`config.mk`:
```
export PLATFORM = ihp-sg13g2
export DESIGN_NAME = serial_add_ctrl
export DESIGN_NICKNAME = d
export VERILOG_FILES = /design/src/rtl/serial_add_ctrl.sv
export SDC_FILE = /design/constraint.sdc
export NUM_CORES = 1
export LEC_CHECK = 0
export BUFFER_PORTS_ARGS = -buffer_cell sg13g2_buf_1
export CORE_MARGIN = 20
export CORE_UTILIZATION = 50
export CTS_BUF_LIST = sg13g2_buf_4 sg13g2_buf_8 sg13g2_buf_16
export DETAILED_ROUTE_END_ITERATION = 8
export PLACE_DENSITY = 0.87
export SETUP_SLACK_MARGIN = 0.5
export SLEW_MARGIN = 20
export SYNTH_ARGS = -nofsm -noshare
export SYNTH_HDL_FRONTEND = slang
export SYNTH_SLANG_ARGS = --single-unit
export TNS_END_PERCENT = 50
```
`constraint.sdc`:
```
create_clock -name clk -period 1.2 [get_ports clk]
set_clock_uncertainty 0.15 [all_clocks]
set_input_delay 0.12 -clock clk [delete_from_list [all_inputs] [get_ports clk]]
set_output_delay 0.12 -clock clk [all_outputs]
set_load 0.01 [all_outputs]
```
`src/rtl/serial_add_ctrl.sv`:
```
// Bit-serial adder controller: sequences an external single-bit full-adder cell
// LSB first and assembles a WIDTH-bit sum with carry-out and signed overflow.
module serial_add_ctrl #(
  parameter int WIDTH = 8
) (
  input  logic             clk,
  input  logic             rst_n,
  input  logic             start,
  input  logic [WIDTH-1:0] a_in,
  input  logic [WIDTH-1:0] b_in,
  input  logic             ci_in,
  output logic             bit_a,
  output logic             bit_b,
  output logic             bit_ci,
  input  logic             bit_sum,
  input  logic             bit_co,
  output logic             busy,
  output logic             done,
  output logic [WIDTH-1:0] sum_out,
  output logic             co_out,
  output logic             ovf
);

  localparam int CNT_W = $clog2(WIDTH + 1);
  localparam logic [CNT_W-1:0] CNT_LAST = CNT_W'(WIDTH - 1);
  localparam logic [CNT_W-1:0] CNT_ONE  = CNT_W'(1);

  typedef enum logic [1:0] {
    IDLE = 2'd0,
    RUN  = 2'd1,
    DONE = 2'd2
  } state_t;

  state_t             state_r;
  state_t             state_s;
  logic [WIDTH-1:0]   a_sh_r;
  logic [WIDTH-1:0]   b_sh_r;
  // Only the bits gathered so far are kept; the incoming sum bit completes the word.
  logic [WIDTH-2:0]   s_sh_r;
  logic [WIDTH-1:0]   s_next_s;
  logic [CNT_W-1:0]   cnt_r;
  logic               carry_r;
  logic [WIDTH-1:0]   sum_r;
  logic               co_r;
  logic               ovf_r;
  logic               busy_r;
  logic               done_r;
  logic               accept_s;
  logic               last_s;

  // Next-state decode and operand-accept / final-bit strobes.
  always_comb begin
    state_s  = state_r;
    accept_s = 1'b0;
    last_s   = 1'b0;
    s_next_s = {bit_sum, s_sh_r};
    case (state_r)
      IDLE, DONE: begin
        if (start) begin
          accept_s = 1'b1;
          state_s  = RUN;
        end else begin
          state_s  = IDLE;
        end
      end
      RUN: begin
        if (cnt_r == CNT_LAST) begin
          last_s  = 1'b1;
          state_s = DONE;
        end else begin
          state_s = RUN;
        end
      end
      default: begin
        state_s = IDLE;
      end
    endcase
  end

  // State register with status flags registered from the next state.
  always_ff @(posedge clk or negedge rst_n) begin
    if (!rst_n) begin
      state_r <= IDLE;
      busy_r  <= 1'b0;
      done_r  <= 1'b0;
    end else begin
      state_r <= state_s;
      busy_r  <= (state_s == RUN);
      done_r  <= (state_s == DONE);
    end
  end

  // Operand shifting, carry chaining and result capture.
  always_ff @(posedge clk or negedge rst_n) begin
    if (!rst_n) begin
      a_sh_r  <= '0;
      b_sh_r  <= '0;
      s_sh_r  <= '0;
      cnt_r   <= '0;
      carry_r <= 1'b0;
      sum_r   <= '0;
      co_r    <= 1'b0;
      ovf_r   <= 1'b0;
    end else if (accept_s) begin
      a_sh_r  <= a_in;
      b_sh_r  <= b_in;
      carry_r <= ci_in;
      cnt_r   <= '0;
    end else if (state_r == RUN) begin
      a_sh_r <= {1'b0, a_sh_r[WIDTH-1:1]};
      b_sh_r <= {1'b0, b_sh_r[WIDTH-1:1]};
      s_sh_r <= s_next_s[WIDTH-1:1];
      cnt_r  <= cnt_r + CNT_ONE;
      if (last_s) begin
        // carry_r here is the carry into the MSB; clearing it keeps bit_ci low once idle.
        sum_r   <= s_next_s;
        co_r    <= bit_co;
        ovf_r   <= carry_r ^ bit_co;
        carry_r <= 1'b0;
      end else begin
        carry_r <= bit_co;
      end
    end
  end

  // The operand shifters drain to zero over WIDTH shifts, so the cell drive is 0 outside RUN.
  assign bit_a   = a_sh_r[0];
  assign bit_b   = b_sh_r[0];
  assign bit_ci  = carry_r;
  assign busy    = busy_r;
  assign done    = done_r;
  assign sum_out = sum_r;
  assign co_out  = co_r;
  assign ovf     = ovf_r;

endmodule

```
==> results of run 1 <==
[worst max-delay path, cell delays in order (launching register included)]
cell      delay [ns]
dfrbpq_2        0.20
nand3_1         0.13
nor3_2          0.18
buf_2           0.15
mux2_1          0.16
[repair_timing]
action	in CTS	in global routing
hold endpoints to repair	21	6
resized for setup	17	19
setup endpoints to repair	55	62
setup buffers	10	5
pin swaps	8	8
cloned	0	0
[per-layer routing]
metal | routed length [um] | global-route usage | vias up | part of all wire
Metal5 | 0 | 0 | - | 0
Metal4 | 61 | 0 | 0 | 0.011
Metal3 | 2400 | 0.0843 | 18 | 0.41
Metal2 | 3340 | 0.151 | 550 | 0.58
Metal1 | - | - | 644 | -
[logic make-up after synthesis]
group,share of synthesized area
muxes,0.231
DFF,0.625
and+or+nand+nor,0.0654
AOI/OAI and AO/OA,0.0277
buffers and inverters,0.0318
xor gates and xnor gates,0.0185
[cells in the mapped netlist, drive strengths merged]
cell | n | share of area
a21oi | 3 | 0.0087
a22oi | 3 | 0.010
buf | 7 | 0.030
dfrbpq | 40 | 0.63
inv | 1 | 0.0017
mux2 | 40 | 0.23
nand2 | 10 | 0.023
nand2b | 2 | 0.0075
nand3 | 2 | 0.0058
nor2 | 6 | 0.014
nor2b | 3 | 0.0098
nor3 | 1 | 0.0052
o21ai | 3 | 0.0087
xnor2 | 2 | 0.0093
xor2 | 2 | 0.0093
[placed cells by master (no fill, tap or decap), types with 6 or more instances in the layout]
master         instances
inv_1                  7
buf_8                 12
buf_1                 50
dlygate4sd3_1         14
mux2_1                40
dfrbpq_1              35
buf_4                 10
nand2_1                6
[state kept, by name (all words and copies together) (netlist names)]
| signal | count |
|---|---|
| a_sh_r | 8 |
| b_sh_r | 8 |
| sum_out | 8 |
| s_sh_r | 7 |
| cnt_r | 4 |
| bit_ci | 1 |
| co_out | 1 |
| done | 1 |
| ovf | 1 |
| state_r | 1 |
[power groups by stage]
stage               clock network (W)  registers (W)  logic, W
floorplan                           0        0.00285  0.000943
global placement                    0        0.00285   0.00121
detailed placement                  0        0.00287   0.00125
CTS                          0.000604        0.00286   0.00147
global route                 0.000653        0.00290   0.00178
finish                       0.000596        0.00285   0.00167
[worst paths after layout]
check / start / end / slack (ns) / cells after the start
worst max-delay path: cnt_r[1]$_DFFE_PN0P_ / co_out$_DFFE_PN0P_ / 0.12 / 4
worst min-delay path: bit_sum / sum_out[7]$_DFFE_PN0P_ / -0.05 / 2
worst max register to register: cnt_r[1]$_DFFE_PN0P_ / co_out$_DFFE_PN0P_ / 0.12 / 4
worst min register to register: b_sh_r[0]$_DFFE_PN0P_ / b_sh_r[0]$_DFFE_PN0P_ / 0.15 / 2
max in group asynchronous: rst_n / s_sh_r[6]$_DFFE_PN0P_ / 0.51 / 3
min in group asynchronous: rst_n / a_sh_r[7]$_DFFE_PN0P_ / 0.03 / 1
[final cells by class]
| type | count | area, um^2 | share of cell area |
|---|---|---|---|
| clock buffers | 9 | 131 | 0.0312 |
| clock inverters | 6 | 32.7 | 0.00780 |
| inverters | 1 | 5.44 | 0.00130 |
| multi-input cells | 77 | 1110 | 0.266 |
| flip-flops and latches | 40 | 1970 | 0.470 |
| repair buffers | 82 | 934 | 0.223 |
[through the flow]
step | cells | utilization
6_report | 215 | 0.703
5_1_grt | 215 | 0.703
2_1_floorplan | 125 | -
3_5_place_dp | 171 | 0.582
3_3_place_gp | 171 | 0.582
4_1_cts | 210 | 0.674
==> impl_metrics.env, run 1 <==
export IMPL_status="finished with violations"
export IMPL_insertion_delay_ns=0.22
export IMPL_crit_fanout=5
export IMPL_yosysWarnings=1
export IMPL_ios=37
export IMPL_clock_power_share=0.116
export IMPL_ctsHoldBuffers=14
export IMPL_drc=0
export IMPL_numCtsBuffers=9
export IMPL_rsz0062_at_grt="true"
export IMPL_drive_gt1_frac=0.205
export IMPL_vias_per_cell=5.64
export IMPL_period_needed_ns=1.08
export IMPL_die_area_um2=14200
export IMPL_grt_overflow=0
export IMPL_diodes=0
export IMPL_yosysSeqAreaShare=0.625
export IMPL_path_clk_slew_ns=0.04
export IMPL_cts_max_path_buffers=2
export IMPL_switching_share=0.226
export IMPL_p_seq_frac=0.557
export IMPL_fmaxAchievable_mhz=928
export IMPL_cp_start_kind="flip-flop"
export IMPL_portBuffers=36
export IMPL_placementRows=20
export IMPL_taps=0
export IMPL_post_dp_cell_area_um2=3460
export IMPL_power_internal_w=0.00396
export IMPL_fin_nets=233
export IMPL_setup_slack_ns=0.122
export IMPL_num_fill_cells=249
export IMPL_grt_antenna_before_repair=0
export IMPL_synth_avg_cell_area_um2=25.1
export IMPL_end_kind="flip-flop"
export IMPL_slew_headroom=0.913
export IMPL_cts_sinks=40
export IMPL_pwr_share_comb=0.327
export IMPL_cp_data_required_time_ns=1.16
export IMPL_ant_nets=0
export IMPL_switchingPower_w=0.00116
export IMPL_drv_fanout=0
export IMPL_area_growth_pct=33.5
export IMPL_violations="negative hold slack"
export IMPL_grt_pass1_vias=1261
export IMPL_yosysUniqueCellTypes=20
export IMPL_hold_ws_ns=-0.0453
export IMPL_core_um2=5950
export IMPL_die_w_um=119
export IMPL_gp_congestion=0.536
export IMPL_initial_core_util=0.527
export IMPL_critPathKind="flip-flop to flip-flop"
export IMPL_fin_crit_sh=0.898
export IMPL_drt_initial_drc_count=59
export IMPL_grt_pass1_wl_mm=8.50
export IMPL_netlist_area_um2=3140
export IMPL_tns_ns=0
export IMPL_p_leak_nw=147
export IMPL_root_buffer="buf_4"
export IMPL_drv_cap=0
export IMPL_place_hpwl_mm=4.05
export IMPL_hold_class="input pin to flip-flop"
export IMPL_post_place_ws_ns=0.0704
export IMPL_crit_arrival_ns=1.03
export IMPL_drt_total_wl_mm=5.80
export IMPL_wl_per_cell_um=27.0
export IMPL_ys_seq_elements=40
export IMPL_tritoncts="done"
export IMPL_drtPass1Iterations=4
export IMPL_syn_inst=125
export IMPL_hold_viol_final=6
export IMPL_tightest_slew_ns=0.219
export IMPL_track_usage=0.0566
export IMPL_fp_dieH_um=119
export IMPL_finalMaxSlewViolations=0
export IMPL_final_setup_viol_count=0
export IMPL_synth_fp_nets=147
export IMPL_vias=1212
export IMPL_power_density_nw_per_um2=1220
export IMPL_final_cell_area_um2=4190
export IMPL_grt_max_degree=9
export IMPL_finalPower_w=0.00512
export IMPL_htreeDepth=3
export IMPL_ir_worst_vdd_v=0.00741
Note: power is estimated with default switching activity, not from simulation.
==> run 2, diff against run 1 <==
ABC_AREA = 1   (was unset)
PLACE_DENSITY = 0.86   (was 0.87)
==> run 2 against run 1 <==
  * The run still ends with negative hold slack unresolved
  * Synthesized cell count grew 45%
  * Critical path depth grew 3
  * Synthesized area grew 2.3%
  * Combinational power grew 8%
  * Via count grew 33%
  * Sequential power grew 2%
  * Routed wire length grew 15%
  * Total power grew 3.6%
  * Register-to-register slack gained 0.04 ns
==> impl_metrics.env, run 2 <==
export IMPL_tns_ns=0
export IMPL_ys_top_cells_by_area="dfrbpq_1 61%, o21ai_1 8.8%, nand2_1 7.9%"
export IMPL_wl_per_cell_um=24.5
export IMPL_vias_per_cell=5.90
export IMPL_tritoncts="done"
export IMPL_p_seq_frac=0.548
export IMPL_crit_fanout=4
export IMPL_r2r_end="b_sh_r[2]$_DFFE_PN0P_"
export IMPL_drt_initial_drc_count=103
export IMPL_hold_ws_ns=-0.0772
export IMPL_drv_fanout=0
export IMPL_p_leak_nw=150
export IMPL_placementRows=20
export IMPL_taps=0
export IMPL_hold_viol_final=19
export IMPL_drv_cap=0
export IMPL_portBuffers=36
export IMPL_grt_pass1_wl_mm=9.22
export IMPL_grt_antenna_before_repair=0
export IMPL_synth_most_common_cell="dfrbpq_1"
export IMPL_slew_headroom=0.910
export IMPL_ctsHoldBuffers=1
export IMPL_pwr_share_comb=0.339
export IMPL_ant_nets=0
export IMPL_wl_metal2_mm=3.67
export IMPL_die_w_um=120
export IMPL_yosysSeqAreaShare=0.611
export IMPL_hp_start="b_in[4]"
export IMPL_hold_class="input pin to flip-flop"
export IMPL_grt_pass1_vias=1493
export IMPL_violations="negative hold slack"
export IMPL_insertion_delay_ns=0.22
export IMPL_layout_cells_most_common_list="61 x buf_1, 37 x dfrbpq_1, 31 x o21ai_1, 28 x nand2_1, 21 x inv_1"
export IMPL_htreeDepth=3
export IMPL_yosysUniqueCellTypes=19
export IMPL_cp_start_kind="flip-flop"
export IMPL_place_hpwl_mm=4.25
export IMPL_cts_sinks=40
export IMPL_fmaxAchievable_mhz=959
export IMPL_ios=37
export IMPL_synth_avg_cell_area_um2=17.7
export IMPL_track_usage=0.0589
export IMPL_dr_wl_metal3_mm=2.58
export IMPL_critPathKind="flip-flop to flip-flop"
export IMPL_syn_inst=181
export IMPL_synth_area_leader_cell="dfrbpq_1"
export IMPL_path_clk_slew_ns=0.05
export IMPL_fin_crit_sh=0.869
export IMPL_power_internal_w=0.00383
export IMPL_gp_congestion=0.463
export IMPL_status="finished with violations"
export IMPL_reg2reg_depth=7
export IMPL_core_um2=6020
export IMPL_ir_worst_vdd_v=0.00813
export IMPL_drtPass1Iterations=6
export IMPL_tightest_slew_ns=0.225
export IMPL_grt_max_degree=9
export IMPL_final_setup_viol_count=0
export IMPL_fin_nets=291
export IMPL_holdPathStages=3
export IMPL_period_needed_ns=1.04
export IMPL_fp_dieH_um=120
export IMPL_power_density_nw_per_um2=1290
export IMPL_area_growth_pct=28.1
export IMPL_netlist_area_um2=3210
export IMPL_drive_gt1_frac=0.212
export IMPL_die_area_um2=14400
export IMPL_synthFlopType="dfrbpq_1"
export IMPL_drc=0
export IMPL_numCtsBuffers=9
export IMPL_drt_total_wl_mm=6.68
export IMPL_grt_overflow=0
export IMPL_r2r_start="state_r[0]$_DFF_PN0_"
export IMPL_diodes=0
export IMPL_clock_power_share=0.113
export IMPL_ys_seq_elements=40
export IMPL_layout_commonest_cell="buf_1"
export IMPL_synth_fp_nets=203
export IMPL_finalMaxSlewViolations=0
export IMPL_cp_data_required_time_ns=1.15
export IMPL_cts_max_path_buffers=2
export IMPL_root_buffer="buf_4"
export IMPL_ff2ff_setup_slack_ns=0.16
export IMPL_vias=1611
export IMPL_switching_share=0.277
export IMPL_holdPathEnd="b_sh_r[4]$_DFFE_PN0P_"
export IMPL_synthTopCellsByCount="40 x dfrbpq_1, 35 x nand2_1, 31 x o21ai_1"
export IMPL_switchingPower_w=0.00147
export IMPL_end_kind="flip-flop"
export IMPL_rsz0062_at_grt="true"
export IMPL_crit_arrival_ns=0.99
export IMPL_initial_core_util=0.533
export IMPL_synth_top_area_frac=0.611
export IMPL_yosysWarnings=1
export IMPL_route_metal4_wl_um=427
-- run 2: critical path, cell delays in order, from the launching register on --
cell and delay (ns):
dfrbpq_2 0.21, inv_4 0.03, buf_1 0.08, nand2_2 0.11, buf_8 0.11, buf_2 0.08
o21ai_1 0.05, a21oi_1 0.10
-- run 2: cell type report --
cell class,instances,area (um^2)
Clock buffer,9,131
Clock inverter,6,32.7
Fill cell,270,1910
Inverter,16,92.5
Multi-Input combinational cell,118,1070
Sequential cell,40,1970
Timing Repair Buffer,84,815
-- run 2: logic make-up after synthesis --
logic type      after synthesis  share of synthesized area
simple gates                 68                      0.173
flops                        40                      0.611
buf+inv                      23                     0.0718
xor+xnor                      1                    0.00452
compound gates               49                      0.140
-- run 2: timing repair --
| item | CTS | global route |
|---|---|---|
| setup buffers | 18 | 8 |
| resized for setup | 28 | 14 |
| pin swaps | 6 | 9 |
| hold endpoints to repair | 20 | 19 |
| endpoints found under the setup margin | 55 | 55 |
-- run 2: power by group through the flow --
stage	clock network, W	logic [W]	registers (W)
after floorplan	0	0.000927	0.00290
after global placement	0	0.00114	0.00288
after detailed placement	0	0.00119	0.00290
after CTS	0.000600	0.00155	0.00289
after global routing	0.000664	0.00198	0.00294
final	0.000600	0.00180	0.00290
-- run 2: how the worst max path moves through the flow --
stage,cells past startpoint,start,slack [ns],end
floorplan,6,state_r[0]$_DFF_PN0_,0.31,bit_ci$_DFFE_PN0P_
global placement,6,state_r[0]$_DFF_PN0_,0.16,s_sh_r[4]$_DFFE_PN0P_
detailed placement,6,state_r[0]$_DFF_PN0_,0.08,s_sh_r[4]$_DFFE_PN0P_
CTS,6,state_r[0]$_DFF_PN0_,0.22,cnt_r[1]$_DFFE_PN0P_
global route,7,state_r[0]$_DFF_PN0_,0.11,b_sh_r[6]$_DFFE_PN0P_
finish,7,state_r[0]$_DFF_PN0_,0.16,b_sh_r[2]$_DFFE_PN0P_
-- run 2: stage by stage --
| stage | setup slack, ns | cell area, um^2 | power, W | std cells | util |
|---|---|---|---|---|---|
| after floorplan | 0.309 | 3250 | 0.00383 | 181 | - |
| after global placement | 0.155 | 3500 | 0.00402 | 231 | 0.582 |
| after detailed placement | 0.0808 | 3500 | 0.00409 | 231 | 0.582 |
| after CTS | 0.223 | 3960 | 0.00504 | 265 | 0.657 |
| after global routing | 0.113 | 4110 | 0.00559 | 273 | 0.682 |
| final | 0.157 | 4110 | 0.00530 | 273 | 0.682 |
-- run 2: layer usage --
metal	GRT usage	up-vias	part of all wire
Metal5	0	-	0.0010
Metal4	0.000335	3	0.064
Metal1	-	805	-
Metal3	0.0797	66	0.39
Metal2	0.167	737	0.55
